$ cat config.mk
export PLATFORM = ihp-sg13g2
export DESIGN_NAME = vram_arbiter
export DESIGN_NICKNAME = d
export VERILOG_FILES = /design/src/rtl/vram_arbiter_pkg.sv /design/src/rtl/vram_arb_prio.sv /design/src/rtl/vram_arbiter.sv
export SDC_FILE = /design/constraint.sdc
export NUM_CORES = 1
export LEC_CHECK = 0
export ABC_AREA = 0
export BUFFER_PORTS_ARGS = -buffer_cell sg13g2_buf_4
export CAP_MARGIN = 10
export CORE_ASPECT_RATIO = 1.75
export CORE_MARGIN = 25
export CORE_UTILIZATION = 25
export CTS_BUF_LIST = sg13g2_buf_8
export DETAILED_ROUTE_END_ITERATION = 7
export PLACE_DENSITY = 0.5
export RECOVER_POWER = 100
export SLEW_MARGIN = 25
export SYNTH_ARGS = -nofsm -noshare
export SYNTH_HDL_FRONTEND = slang
export SYNTH_SLANG_ARGS = --single-unit
$ cat constraint.sdc
create_clock -name clk28 -period 2.25 [get_ports clk28]
set_clock_uncertainty 0.2 [all_clocks]
set_input_delay 0 -clock clk28 [delete_from_list [all_inputs] [get_ports clk28]]
set_output_delay 0 -clock clk28 [all_outputs]
set_load 0.02 [all_outputs]
$ cat src/rtl/vram_arbiter_pkg.sv
// Shared encodings for the video SRAM arbiter: bus owner and arbiter state,
// visible to the memory controller and debug logic.
package vram_arbiter_pkg;
    localparam int ADDR_W = 19;
    localparam int DATA_W = 8;
    localparam int N_REQ  = 4;

    typedef enum logic [2:0] {OWN_NONE, OWN_VID, OWN_CPU, OWN_PAL, OWN_DMA} owner_t;
    typedef enum logic [1:0] {ARB_IDLE, ARB_ACCESS, ARB_TURN} arb_state_t;

    // Strobe vector ordered {dma, pal, cpu, vid}.
    function automatic logic [N_REQ-1:0] owner_onehot(input owner_t own);
        logic [N_REQ-1:0] v;
        v = '0;
        case (own)
            OWN_VID: v[0] = 1'b1;
            OWN_CPU: v[1] = 1'b1;
            OWN_PAL: v[2] = 1'b1;
            OWN_DMA: v[3] = 1'b1;
            default: v = '0;
        endcase
        return v;
    endfunction
endpackage

$ cat src/rtl/vram_arb_prio.sv
// Combinational grant picker: video > CPU > palette/DMA, with DMA forced
// ahead of palette once it has been skipped DMA_MAX_SKIP times.
module vram_arb_prio
    import vram_arbiter_pkg::*;
#(
    parameter int DMA_MAX_SKIP = 3,
    parameter int SKIP_W       = 2
) (
    input  logic              vid_req,
    input  logic              cpu_req,
    input  logic              pal_req,
    input  logic              dma_req,
    input  logic [SKIP_W-1:0] skip_cnt,
    output owner_t            grant
);
    logic dma_forced;

    assign dma_forced = dma_req && (skip_cnt == SKIP_W'(DMA_MAX_SKIP));

    always_comb begin
        grant = OWN_NONE;
        if (vid_req)
            grant = OWN_VID;
        else if (cpu_req)
            grant = OWN_CPU;
        else if (pal_req && !dma_forced)
            grant = OWN_PAL;
        else if (dma_req)
            grant = OWN_DMA;
    end
endmodule

$ cat src/rtl/vram_arbiter.sv
// Shared video SRAM bus sequencer: fixed-length slots, four requesters,
// write-to-read turnaround and CPU wait generation.
module vram_arbiter
    import vram_arbiter_pkg::*;
#(
    parameter int          ACC_CYCLES   = 2,
    parameter logic [12:0] PAL_BASE     = 13'h1FFF,
    parameter int          DMA_MAX_SKIP = 3
) (
    input  logic              clk28,
    input  logic              rst_n,
    input  logic              vid_req,
    input  logic [ADDR_W-1:0] vid_addr,
    output logic              vid_ack,
    output logic              vid_valid,
    input  logic              cpu_req,
    input  logic              cpu_wr,
    input  logic [ADDR_W-1:0] cpu_addr,
    input  logic [DATA_W-1:0] cpu_wdata,
    output logic              cpu_ack,
    output logic              cpu_valid,
    output logic              cpu_wait,
    input  logic              pal_req,
    input  logic              pal_wr,
    input  logic [5:0]        pal_idx,
    input  logic [DATA_W-1:0] pal_wdata,
    output logic              pal_ack,
    output logic              pal_valid,
    input  logic              dma_req,
    input  logic              dma_wr,
    input  logic [ADDR_W-1:0] dma_addr,
    input  logic [DATA_W-1:0] dma_wdata,
    output logic              dma_ack,
    output logic              dma_valid,
    output logic [DATA_W-1:0] rdata,
    input  logic [DATA_W-1:0] vd_in,
    output logic [ADDR_W-1:0] va,
    output logic [DATA_W-1:0] vd_out,
    output logic              vd_oe,
    output logic              n_vrd,
    output logic              n_vwr
);
    localparam int         SKIP_W   = (DMA_MAX_SKIP < 1) ? 1 : $clog2(DMA_MAX_SKIP + 1);
    localparam logic [1:0] LAST_CNT = 2'(ACC_CYCLES - 1);

    arb_state_t        state_reg;
    owner_t            owner_reg;
    owner_t            grant;
    logic              wr_reg;
    logic [1:0]        cnt_reg;
    logic [SKIP_W-1:0] skip_reg;
    logic [ADDR_W-1:0] va_reg;
    logic [DATA_W-1:0] vd_out_reg;
    logic [DATA_W-1:0] rdata_reg;
    logic              vd_oe_reg;
    logic              n_vrd_reg;
    logic              n_vwr_reg;
    logic [N_REQ-1:0]  ack_reg;
    logic [N_REQ-1:0]  valid_reg;

    logic              grant_wr;
    logic [ADDR_W-1:0] grant_addr;
    logic [DATA_W-1:0] grant_wdata;
    logic              slot_last;
    logic              arb_now;
    logic              need_turn;
    logic              take;

    vram_arb_prio #(
        .DMA_MAX_SKIP (DMA_MAX_SKIP),
        .SKIP_W       (SKIP_W)
    ) u_prio (
        .vid_req  (vid_req),
        .cpu_req  (cpu_req),
        .pal_req  (pal_req),
        .dma_req  (dma_req),
        .skip_cnt (skip_reg),
        .grant    (grant)
    );

    always_comb begin
        grant_wr    = 1'b0;
        grant_addr  = '0;
        grant_wdata = '0;
        case (grant)
            OWN_VID: grant_addr = vid_addr;
            OWN_CPU: begin
                grant_wr    = cpu_wr;
                grant_addr  = cpu_addr;
                grant_wdata = cpu_wdata;
            end
            OWN_PAL: begin
                grant_wr    = pal_wr;
                grant_addr  = {PAL_BASE, pal_idx};
                grant_wdata = pal_wdata;
            end
            OWN_DMA: begin
                grant_wr    = dma_wr;
                grant_addr  = dma_addr;
                grant_wdata = dma_wdata;
            end
            default: ;
        endcase
    end

    // A read following a write must first spend one TURN cycle with vd released.
    assign slot_last = (state_reg == ARB_ACCESS) && (cnt_reg == LAST_CNT);
    assign arb_now   = (state_reg != ARB_ACCESS) || slot_last;
    assign need_turn = slot_last && wr_reg && (grant != OWN_NONE) && !grant_wr;
    assign take      = arb_now && (grant != OWN_NONE) && !need_turn;

    always_ff @(posedge clk28 or negedge rst_n) begin
        if (!rst_n) begin
            state_reg  <= ARB_IDLE;
            owner_reg  <= OWN_NONE;
            wr_reg     <= 1'b0;
            cnt_reg    <= '0;
            skip_reg   <= '0;
            va_reg     <= '0;
            vd_out_reg <= '0;
            rdata_reg  <= '0;
            vd_oe_reg  <= 1'b0;
            n_vrd_reg  <= 1'b1;
            n_vwr_reg  <= 1'b1;
            ack_reg    <= '0;
            valid_reg  <= '0;
        end else begin
            ack_reg   <= '0;
            valid_reg <= '0;
            if (slot_last) begin
                valid_reg <= owner_onehot(owner_reg);
                if (!wr_reg)
                    rdata_reg <= vd_in;
            end
            if (take) begin
                state_reg <= ARB_ACCESS;
                cnt_reg   <= '0;
                owner_reg <= grant;
                wr_reg    <= grant_wr;
                va_reg    <= grant_addr;
                if (grant_wr)
                    vd_out_reg <= grant_wdata;
                vd_oe_reg <= grant_wr;
                n_vrd_reg <= grant_wr;
                n_vwr_reg <= 1'b1;
                ack_reg   <= owner_onehot(grant);
                if (grant == OWN_DMA)
                    skip_reg <= '0;
                else if (grant == OWN_PAL && dma_req && skip_reg != SKIP_W'(DMA_MAX_SKIP))
                    skip_reg <= skip_reg + 1'b1;
            end else if (arb_now) begin
                state_reg <= need_turn ? ARB_TURN : ARB_IDLE;
                owner_reg <= OWN_NONE;
                wr_reg    <= 1'b0;
                vd_oe_reg <= 1'b0;
                n_vrd_reg <= 1'b1;
                n_vwr_reg <= 1'b1;
            end else begin
                cnt_reg <= cnt_reg + 1'b1;
                // Write strobe falls one cycle after address/data settle.
                if (wr_reg)
                    n_vwr_reg <= 1'b0;
            end
        end
    end

    assign cpu_wait  = cpu_req & ~((state_reg == ARB_ACCESS) && (owner_reg == OWN_CPU));
    assign vid_ack   = ack_reg[0];
    assign cpu_ack   = ack_reg[1];
    assign pal_ack   = ack_reg[2];
    assign dma_ack   = ack_reg[3];
    assign vid_valid = valid_reg[0];
    assign cpu_valid = valid_reg[1];
    assign pal_valid = valid_reg[2];
    assign dma_valid = valid_reg[3];
    assign rdata     = rdata_reg;
    assign va        = va_reg;
    assign vd_out    = vd_out_reg;
    assign vd_oe     = vd_oe_reg;
    assign n_vrd     = n_vrd_reg;
    assign n_vwr     = n_vwr_reg;
endmodule

$ cat ihp-sg13g2_excerpts/config.mk
# Excerpt of ihp-sg13g2/config.mk
# The design's config.mk overrides what is set with ?=.
export DONT_USE_CELLS += \
sg13g2_lgcp_1 \
sg13g2_sighold \
sg13g2_slgcp_1 \
sg13g2_dfrbp_2
export CORE_MARGIN ?= 17.5
export PLACE_DENSITY ?= 0.65
export MIN_ROUTING_LAYER    ?= Metal2
export MAX_ROUTING_LAYER    ?= Metal5
$ cat ihp-sg13g2_excerpts/tech.lef
# Excerpt of ihp-sg13g2/lef/sg13g2_tech.lef
LAYER Metal2
  TYPE ROUTING ;
  DIRECTION VERTICAL ;
  PITCH 0.48 ;
  WIDTH 0.20 ;
END Metal2
LAYER Metal3
  TYPE ROUTING ;
  DIRECTION HORIZONTAL ;
  PITCH 0.42 ;
  WIDTH 0.20 ;
END Metal3
LAYER Metal4
  TYPE ROUTING ;
  DIRECTION VERTICAL ;
  PITCH 0.48 ;
  WIDTH 0.20 ;
END Metal4
LAYER Metal5
  TYPE ROUTING ;
  DIRECTION HORIZONTAL ;
  PITCH 0.42 ;
  WIDTH 0.20 ;
END Metal5
# Excerpt of ihp-sg13g2/lef/sg13g2_stdcell.lef
SITE CoreSite
  CLASS CORE ;
  SIZE 0.48 BY 3.78 ;
END CoreSite
$ cat ihp-sg13g2_excerpts/setRC.tcl
# Excerpt of ihp-sg13g2/setRC.tcl
# Resistance in kohm and capacitance in pF, per um of wire. Final timing uses extracted values instead.
set_layer_rc -layer Metal2 -resistance 2.53519E-03 -capacitance 1.69121E-04
set_layer_rc -layer Metal3 -resistance 1.54329E-03 -capacitance 1.82832E-04
set_layer_rc -layer Metal4 -resistance 6.31424E-04 -capacitance 1.66454E-04
set_layer_rc -layer Metal5 -resistance 6.84051E-04 -capacitance 8.57431E-05
set_wire_rc -signal -resistance 2.07259E-03 -capacitance 1.73072E-04
set_wire_rc -clock -resistance 2.48603E-03 -capacitance 1.44812E-04
$ cat ihp-sg13g2_excerpts/cells.lib
/* Excerpt of the cell library that the flow read, with its values unchanged. It holds, for a
   selection of cell families, the type with the most instances after synthesis of the first run. It
   also covers part of the worst setup path after synthesis of the first run. Some of that path's
   arcs have their delay table, with only the index points near the path's slews and loads. Of an
   arc's conditions, only those that set its delay on the path are kept. Further tables are
   examples, with their first few index points only. Other cells, attributes and tables are omitted.
   */
/* ihp-sg13g2/lib/sg13g2_stdcell_typ_1p20V_25C.lib */
library (sg13g2_stdcell_typ_1p20V_25C) {
  delay_model : table_lookup;
  capacitive_load_unit (1,pf);
  leakage_power_unit : "1pW";
  time_unit : "1ns";
  voltage_unit : "1V";
  nom_temperature : 25;
  nom_voltage : 1.2;
  operating_conditions (sg13g2_stdcell_typ_1p20V_25C) {
    process : 1;
    temperature : 25;
    voltage : 1.2;
  }
  lu_table_template (TIMING_DELAY_7x7ds1) {
    variable_1 : input_net_transition;
    variable_2 : total_output_net_capacitance;
  }
  power_lut_template (passive_POWER_7x1ds1) {
    variable_1 : input_transition_time;
  }
  cell (sg13g2_a221oi_1) {
    area : 14.5152;
    pin (Y) {
      direction : "output";
      function : "!((A1*A2)+(B1*B2)+C1)";
      timing () {
        related_pin : "C1";
        timing_sense : negative_unate;
        timing_type : combinational;
        when : "(!A1 * !A2 * B1 * !B2)";
        cell_rise (TIMING_DELAY_7x7ds1) {
          index_1 ("0.0186, 0.0966");
          index_2 ("0.001, 0.0234");
          values ( \
            "0.0608354, 0.227885", \
            "0.0892334, 0.26018" \
          );
        }
      }
    }
    pin (A1) {
      direction : "input";
      capacitance : 0.00296655;
      rise_capacitance : 0.00294125;
      fall_capacitance : 0.00299185;
    }
    pin (A2) {
      direction : "input";
      capacitance : 0.00300247;
      rise_capacitance : 0.00305076;
      fall_capacitance : 0.00295419;
    }
    pin (B1) {
      direction : "input";
      capacitance : 0.00292453;
      rise_capacitance : 0.00291621;
      fall_capacitance : 0.00293285;
    }
    pin (B2) {
      direction : "input";
      capacitance : 0.00302059;
      rise_capacitance : 0.00308525;
      fall_capacitance : 0.00295594;
    }
    pin (C1) {
      direction : "input";
      capacitance : 0.0028559;
      rise_capacitance : 0.00293337;
      fall_capacitance : 0.00277843;
    }
  }
  cell (sg13g2_buf_8) {
    area : 23.5872;
    pin (X) {
      direction : "output";
      function : "A";
      timing () {
        related_pin : "A";
        timing_sense : positive_unate;
        timing_type : combinational;
        cell_fall (TIMING_DELAY_7x7ds1) {
          index_1 ("0.0186, 0.0966, 0.174");
          index_2 ("0.001, 0.1872");
          values ( \
            "0.0630408, 0.128584", \
            "0.100198, 0.166951", \
            "0.124937, 0.193854" \
          );
        }
      }
    }
    pin (A) {
      direction : "input";
      capacitance : 0.00856578;
      rise_capacitance : 0.00870885;
      fall_capacitance : 0.00842272;
    }
  }
  cell (sg13g2_dfrbpq_1) {
    area : 48.9888;
    cell_leakage_power : 510.516;
    pin (Q) {
      direction : "output";
      function : "IQ";
    }
    pin (CLK) {
      direction : "input";
      capacitance : 0.00276968;
      rise_capacitance : 0.00296935;
      fall_capacitance : 0.00253673;
      internal_power () {
        rise_power (passive_POWER_7x1ds1) {
          index_1 ("0.0186, 0.0966, 0.174");
          values ( \
            "0.0110468, 0.0106605, 0.0106869" \
          );
        }
      }
    }
    pin (D) {
      direction : "input";
      capacitance : 0.00141962;
      rise_capacitance : 0.00140953;
      fall_capacitance : 0.00142972;
    }
    pin (RESET_B) {
      direction : "input";
      capacitance : 0.00508666;
      rise_capacitance : 0.00509659;
      fall_capacitance : 0.00507838;
    }
    ff (IQ,IQN) {
      clear : "RESET_B'";
      clocked_on : "CLK";
      next_state : "D";
    }
  }
  cell (sg13g2_inv_1) {
    area : 5.4432;
    cell_leakage_power : 63.0032;
    pin (Y) {
      direction : "output";
      function : "!(A)";
    }
    pin (A) {
      direction : "input";
      capacitance : 0.00286745;
      rise_capacitance : 0.0029192;
      fall_capacitance : 0.00281571;
    }
  }
  cell (sg13g2_mux2_1) {
    area : 18.144;
    cell_leakage_power : 246.339;
    pin (X) {
      direction : "output";
      function : "(!S*A0)+(S*A1)";
    }
    pin (A0) {
      direction : "input";
      capacitance : 0.00278055;
      rise_capacitance : 0.00282301;
      fall_capacitance : 0.00273808;
    }
    pin (A1) {
      direction : "input";
      capacitance : 0.00288461;
      rise_capacitance : 0.0029269;
      fall_capacitance : 0.00284232;
    }
    pin (S) {
      direction : "input";
      capacitance : 0.00505031;
      rise_capacitance : 0.00509659;
      fall_capacitance : 0.00500403;
    }
  }
  cell (sg13g2_nand4_1) {
    area : 10.8864;
    pin (Y) {
      direction : "output";
      function : "!(A*B*C*D)";
      timing () {
        related_pin : "D";
        timing_sense : negative_unate;
        timing_type : combinational;
        cell_fall (TIMING_DELAY_7x7ds1) {
          index_1 ("0.0186, 0.0966, 0.174, 0.3294");
          index_2 ("0.001, 0.0234");
          values ( \
            "0.0829563, 0.26089", \
            "0.108794, 0.289985", \
            "0.1265, 0.313436", \
            "0.15249, 0.354015" \
          );
        }
      }
    }
    pin (A) {
      direction : "input";
      capacitance : 0.00287103;
      rise_capacitance : 0.00290247;
      fall_capacitance : 0.00283958;
    }
    pin (B) {
      direction : "input";
      capacitance : 0.00301034;
      rise_capacitance : 0.00310698;
      fall_capacitance : 0.00291369;
    }
    pin (C) {
      direction : "input";
      capacitance : 0.00302907;
      rise_capacitance : 0.00313842;
      fall_capacitance : 0.00291972;
    }
    pin (D) {
      direction : "input";
      capacitance : 0.00299934;
      rise_capacitance : 0.00312127;
      fall_capacitance : 0.00287742;
    }
  }
  cell (sg13g2_nor3_2) {
    area : 16.3296;
    pin (Y) {
      direction : "output";
      function : "!(A+B+C)";
      timing () {
        related_pin : "A";
        timing_sense : negative_unate;
        timing_type : combinational;
        cell_fall (TIMING_DELAY_7x7ds1) {
          index_1 ("0.3294, 0.6408");
          index_2 ("0.001, 0.0468");
          values ( \
            "0.0987933, 0.220839", \
            "0.131998, 0.302776" \
          );
        }
      }
    }
    pin (A) {
      direction : "input";
      capacitance : 0.00575969;
      rise_capacitance : 0.00569391;
      fall_capacitance : 0.00582547;
    }
    pin (B) {
      direction : "input";
      capacitance : 0.0057518;
      rise_capacitance : 0.00575015;
      fall_capacitance : 0.00575344;
    }
    pin (C) {
      direction : "input";
      capacitance : 0.00557185;
      rise_capacitance : 0.00574315;
      fall_capacitance : 0.00540054;
    }
  }
  cell (sg13g2_o21ai_1) {
    area : 9.072;
    cell_leakage_power : 126.64;
    pin (Y) {
      direction : "output";
      function : "!((A1+A2)*B1)";
    }
    pin (A1) {
      direction : "input";
      capacitance : 0.00337155;
      rise_capacitance : 0.00346418;
      fall_capacitance : 0.00327892;
    }
    pin (A2) {
      direction : "input";
      capacitance : 0.0033406;
      rise_capacitance : 0.00352754;
      fall_capacitance : 0.00315366;
    }
    pin (B1) {
      direction : "input";
      capacitance : 0.00320963;
      rise_capacitance : 0.00329962;
      fall_capacitance : 0.00311964;
    }
  }
}
# Use of the excerpt's cells after synthesis of the first run
synth_cells_by_type:
  columns: ["cell", "n", "area_um2"]
  rows:
  - ["dfrbpq_1", 55, 2694.4]
  - ["mux2_1", 36, 653.2]
  - ["o21ai_1", 28, 254.0]
  - ["inv_1", 28, 152.4]
  - ["a221oi_1", 15, 217.7]
  - ["nand4_1", 7, 76.2]
  - ["buf_8", 4, 94.3]
  - ["nor3_2", 2, 32.7]
  - ["types not in the excerpt (20)", 95, 875.8]
  - ["all cells", 270, 5050.8]

# Slew, load and delay along the worst setup path after synthesis of the first run
# No wires, ideal clock.
synth_path_start:
  path_kind: "register to register"
  launch_clk_at_ns: 0.0000
synth_arcs:
  columns: ["cell", "arc", "edge_in_out", "input_transition_ns", "fanout", "output_load_pF", "cell_delay_ns", "t_out_ns"]
  rows:
  - ["dfrbpq_1", "CLK->Q", "rise->rise", 0.0000, 3, 0.0082, 0.1684, 0.1684]
  - ["nor2b_1", "B_N->Y", "rise->rise", 0.0449, 5, 0.0146, 0.1629, 0.3312]
  - ["nand4_1", "D->Y", "rise->fall", 0.1385, 1, 0.0028, 0.1330, 0.4642]
  - ["a221oi_1", "C1->Y", "fall->rise", 0.0873, 7, 0.0217, 0.2435, 0.7077]
  - ["nor3_2", "A->Y", "rise->fall", 0.3356, 2, 0.0168, 0.1420, 0.8498]
  - ["buf_8", "A->X", "fall->fall", 0.0983, 10, 0.0500, 0.1183, 0.9681]
  - ["mux2_1", "S->X", "fall->rise", 0.0364, 1, 0.0014, 0.1244, 1.0925]
synth_capture:
  t_arrival_ns: 1.0925
  required_time_ns: 1.9316
  setup_slack_ns: 0.8391

==> results of run 1 <==
==> logic make-up after synthesis <==
logic type             count (synthesis)  synth area share
and+or+nand+nor                       74             0.136
AOI/OAI and AO/OA                     61             0.132
DFF                                   55             0.533
buffers and inverters                 44            0.0690
muxes                                 36             0.129
==> layer usage <==
layer	GRT usage	up-vias	routed length [µm]
Metal3	0.106	49	8310
Metal1	-	1495	-
Metal4	0.00131	2	291
Metal2	0.149	1268	8530
Metal5	0	-	17
==> synthesized netlist by cell type (2+ instances only) <==
cell and n:
a21o_1 2, a21oi_1 2, a221oi_1 15, a22oi_1 14, and2_1 4, and3_1 2, buf_1 10, buf_8 4
dfrbpq_1 55, dlygate4sd2_1 2, inv_1 28, mux2_1 36, nand2_1 18, nand2b_1 3, nand3_1 11, nand4_1 7
nor2_1 9, nor2b_1 8, nor3_1 3, nor3_2 2, o21ai_1 28
==> power by group through the flow <==
| stage | sequential (mW) | combinational (mW) | clock (mW) |
|---|---|---|---|
| after floorplan | 2.19 | 0.652 | 0 |
| after global placement | 2.04 | 1.50 | 0 |
| after detailed placement | 2.04 | 1.51 | 0 |
| final | 2.01 | 1.38 | 0.518 |
| after global routing | 2.05 | 1.51 | 0.576 |
| after CTS | 2.04 | 1.62 | 0.536 |
==> critical path, delay by kind of cell <==
kind / cells / cell delay [ns]
buffers and inverters: 6 / 1.41
AOI/OAI and AO/OA: 2 / 0.19
muxes: 1 / 0.08
and+or+nand+nor: 1 / 0.21
==> cell type report <==
class,instances,area (µm²),area share
clock buffer,9,212,0.0258
clock inverter,1,5.44,0.000661
inverter,28,152,0.0185
multi-input combinational,171,1990,0.242
sequential,55,2690,0.327
timing repair buffer,250,3180,0.386
==> placed cells by master, fill, tap and decap left out, drive strengths merged <==
cell type | netlist | routed
and2 | 4 | 4
dfrbpq | 55 | 55
nand3b | 1 | 1
o21ai | 28 | 28
a21o | 2 | 2
nand2b | 3 | 3
nor3 | 5 | 5
inv | 28 | 29
and3 | 2 | 2
a21oi | 2 | 2
or4 | 1 | 1
nor2 | 10 | 10
nand4 | 7 | 7
nand3 | 11 | 11
mux2 | 36 | 36
nor4 | 2 | 2
dlygate4sd3 | 0 | 69
a22oi | 14 | 14
nand2 | 18 | 18
or2 | 1 | 1
buf | 14 | 190
nor2b | 8 | 8
or3 | 1 | 1
a221oi | 15 | 15
==> worst min path at each step <==
stage / startpoint / endpoint / depth (start not counted)
2_1_floorplan: rst_n / ack_reg[0]$_DFF_PN0_ / 0
3_3_place_gp: vd_in[2] / rdata[2]$_DFFE_PN0P_ / 2
3_5_place_dp: vd_in[6] / rdata[6]$_DFFE_PN0P_ / 2
4_1_cts: pal_wr / n_vrd$_DFFE_PN1P_ / 5
5_1_grt: pal_wr / n_vrd$_DFFE_PN1P_ / 5
6_report: pal_wr / n_vrd$_DFFE_PN1P_ / 5
==> timing repair <==
item | in CTS | in global routing
gates resized for setup | 0 | 1
hold buffers | 69 | 0
setup buffers | 0 | 0
setup endpoints to repair | 0 | 8
hold endpoints to repair | 48 | 0
==> results.yml, run 1 <==
run_status:
  status: "completed"
cts:
  numClockSinks: 55
  clkTransAtPathRegs_ns: 0.03
  cts_buffers: 9
  clock_latency_ns: 0.18
  cts_buffer_depth: 2
  htree_levels: 3
  tritoncts: "done"
  cts_root_buf: "buf_8"
setup_path:
  crit_end: "va[8]$_DFFE_PN0P_"
  crit_slowest_cell: "dlygate4sd3_1"
  criticalPathCategory: "in -> reg"
  slowest_delay_ns: 0.39
  endpoint_kind: "flip-flop"
  required_ns: 2.11
  critPathLaunch: "cpu_req"
  r2r-start: "skip_reg[1]$_DFFE_PN0P_"
  crit_path_max_fanout: 8
  reg2regPathDepth: 8
  r2r_slack_ns: 0.28
  worstReg2RegEnd: "vd_out[4]$_DFFE_PN0P_"
  cp_common_cell: "buf_1"
  crit_chain: "dlygate4sd3_1 > buf_4 > nor2b_2 > buf_1 > buf_1 > buf_1 > a221oi_1 > o21ai_1 > dlygate4sd3_1 > mux2_1"
  arrival_ns: 1.90
  start_kind: "primary input"
placement:
  port_buffers: 150
  hpwl_mm: 14.4
  placed_cells: 435
  gp_congestion: 0.618
  dpl_cell_area_mm2: 0.00726
  pre_cts_slack_ns: 0.394
detailed_routing:
  ant_nets: 0
  vias: 2814
  routed_wl_mm: 17.1
  wl_per_cell_um: 33.4
  drtIter0Drc: 91
  dr.pass1.iters: 4
  viasPerCell: 5.47
  drc: 0
yosys:
  synth_top_area_share: 0.533
  syn_area_mm2: 0.00505
  syn-num-nets: 374
  synth_ff_type: "dfrbpq_1"
  synth_cell_type_count: 28
  ys_top_cells_by_area: "dfrbpq_1, mux2_1, o21ai_1"
  yosysTopAreaCell: "dfrbpq_1"
  synth.yosys.seq_area_share: 0.533
  synth_seq_cells: 55
  syn_inst: 270
  yosysWarnings: 1
  syn-mean-instance-area_um2: 18.7
cells_and_area:
  layout.cells.non_filler: 514
  layout-drive-gt1-share: 0.224
  diodes: 0
  largest_reg_flops: 19
  area_growth_pct: 63.1
  design_area_mm2: 0.00824
  fin_util: 0.417
  final_nets: 619
  n_fill_cell: 1209
power:
  power.share.combinational: 0.352
  p_total_mw: 3.91
  internal-power_mw: 2.85
  p_clk_frac: 0.133
  p_sw_frac: 0.270
  power_density_mw_per_mm2: 474
  seqPwrFrac: 0.515
  leakage_nw: 789
  p_sw_mw: 1.06
  max-vdd-ir-drop_v: 0.00284
floorplanning:
  nWellTaps: 0
  die_area_mm2: 0.0375
  rows: 49
  fp.dieW_um: 157
  core_area_mm2: 0.0197
  start_util: 0.256
  io_pins: 151
  die_h_um: 238
timing:
  grt_setup_unrepaired: "no"
  tns_ns: 0
  whs_ns: 0.0303
  fmax_ghz: 0.489
  slew_violations: 0
  worstMarginPinSlew_ns: 0.467
  setup_ws_ns: 0.205
  drv_fanout: 0
  hold_viol: 0
  slew_headroom: 0.814
  fin_crit_ns: 2.04
  timing.final.crit_share: 0.909
  setup_viol: 0
global_route:
  grt.total_usage: 0.0631
  grt_pass1_wl_mm: 24.9
  grt_overflow_total: 0
  grt_pass1_vias: 3146
  grt_max_degree: 9
  antenna_found_initial: 0
flow_run:
  max_cap_violations: 0
min_path:
  hp-class: "in -> reg"
(Power assumes the default switching activity.)
==> run 2, diff against run 1 <==
- REMOVE_ABC_BUFFERS: unset -> 1
==> run 2 against run 1 <==
Net effect: critical path depth down 1; utilization up 0.064 points; combinational power barely moved; die area stayed put; via count fell by 1.3%; sequential power is essentially flat; largest cell class unchanged.
==> results.yml, run 2 (same netlist as run 1, synthesis figures left out) <==
run_status:
  status: "completed"
cts:
  cts_buffer_depth: 2
  cts_buffers: 9
  numClockSinks: 55
  cts_root_buf: "buf_8"
  clock_latency_ns: 0.18
  clkTransAtPathRegs_ns: 0.03
  cts.repair.resized: 0
  htree_levels: 3
  tritoncts: "done"
global_route:
  grt_pass1_wl_mm: 23.3
  grt_pass1_vias: 3017
  grt_max_degree: 9
  grt_overflow_total: 0
  grt.total_usage: 0.0588
  antenna_found_initial: 0
setup_path:
  required_ns: 2.11
  crit_path_max_fanout: 8
  endpoint_kind: "flip-flop"
  criticalPathCategory: "in -> reg"
  start_kind: "primary input"
  arrival_ns: 1.89
placement:
  placed_cells: 434
  gp_congestion: 0.574
  hpwl_mm: 13.2
  port_buffers: 150
  pre_cts_slack_ns: 0.489
detailed_routing:
  vias: 2778
  ant_nets: 0
  wl_per_cell_um: 30.9
  dr.pass1.iters: 4
  drc: 0
  viasPerCell: 5.36
  drtIter0Drc: 115
  routed_wl_mm: 16.0
cells_and_area:
  layout-drive-gt1-share: 0.214
  final_nets: 623
  area_growth_pct: 63.4
  mostFrequentLayoutCell: "buf_4"
  diodes: 0
  final_cell_mix: "buf_4, buf_1, dlygate4sd3_1, dfrbpq_1, mux2_1"
  layout.cells.non_filler: 518
  largest_reg_flops: 19
power:
  power_density_mw_per_mm2: 473
  p_total_mw: 3.91
  leakage_nw: 777
  max-vdd-ir-drop_v: 0.00357
floorplanning:
  die_area_mm2: 0.0375
  fp.dieW_um: 157
  nWellTaps: 0
  rows: 49
  io_pins: 151
  start_util: 0.256
  core_area_mm2: 0.0197
  die_h_um: 238
timing:
  hold_viol: 0
  worstMarginPinSlew_ns: 0.433
  tns_ns: 0
  slew_violations: 0
  fin_crit_ns: 2.03
  slew_headroom: 0.827
  setup_ws_ns: 0.224
  grt_setup_unrepaired: "no"
  drv_fanout: 0
  whs_ns: 0.00402
  timing.final.crit_share: 0.900
  setup_viol: 0
  fmax_ghz: 0.494
flow_run:
  max_cap_violations: 0
min_path:
  hp-class: "in -> reg"
[run 2: worst paths after layout]
kind                                              start                      to  slack [ns]  cells past startpoint
worst max register to register  skip_reg[1]$_DFFE_PN0P_      va[18]$_DFFE_PN0P_        0.39                      9
worst min register to register        n_vrd$_DFFE_PN1P_       n_vrd$_DFFE_PN1P_        0.09                      2
max in group asynchronous                         rst_n  valid_reg[3]$_DFF_PN0_        1.44                      3
min in group asynchronous                         rst_n   vd_out[2]$_DFFE_PN0P_        0.09                      2
worst min-delay path                             pal_wr       n_vrd$_DFFE_PN1P_       0.004                      5
worst max-delay path                            cpu_req       va[8]$_DFFE_PN0P_        0.22                      9
[run 2: cell type report]
| class | count | area, µm² |
|---|---|---|
| Inverter | 28 | 152 |
| Multi-Input combinational cell | 171 | 1980 |
| Fill cell | 1255 | 11500 |
| Clock buffer | 9 | 212 |
| Sequential cell | 55 | 2690 |
| Clock inverter | 1 | 5.44 |
| Timing Repair Buffer | 254 | 3210 |
[run 2: metrics by stage]
step           utilization  instance area, µm²
2_1_floorplan            -                4860
3_3_place_gp         0.367                7250
3_5_place_dp         0.367                7250
4_1_cts              0.435                8590
5_1_grt              0.418                8250
6_report             0.418                8250
[run 2: per-layer routing]
layer	wire (µm)	track usage	vias to the layer above
Metal5	0	0	-
Metal4	78	0	0
Metal3	7470	0.0979	30
Metal2	8450	0.141	1245
Metal1	-	-	1503
[run 2: repair_timing]
item,4_1_cts,5_1_grt
hold buffers,69,0
endpoints found under the setup margin,0,9
setup buffers,0,5
hold endpoints to repair,43,0
[run 2: report_power, final]
part	internal [mW]	switching, mW
Combinational	0.681	0.687
Clock	0.296	0.229
Sequential	1.88	0.132
Total	2.86	1.05
[run 2: worst max-delay path: stages]
cell and delay (ns):
dlygate4sd3_1 0.35, buf_4 0.12, nor2b_1 0.31, buf_1 0.25, buf_1 0.22, a221oi_1 0.12, o21ai_1 0.06, dlygate4sd3_1 0.38
mux2_1 0.09
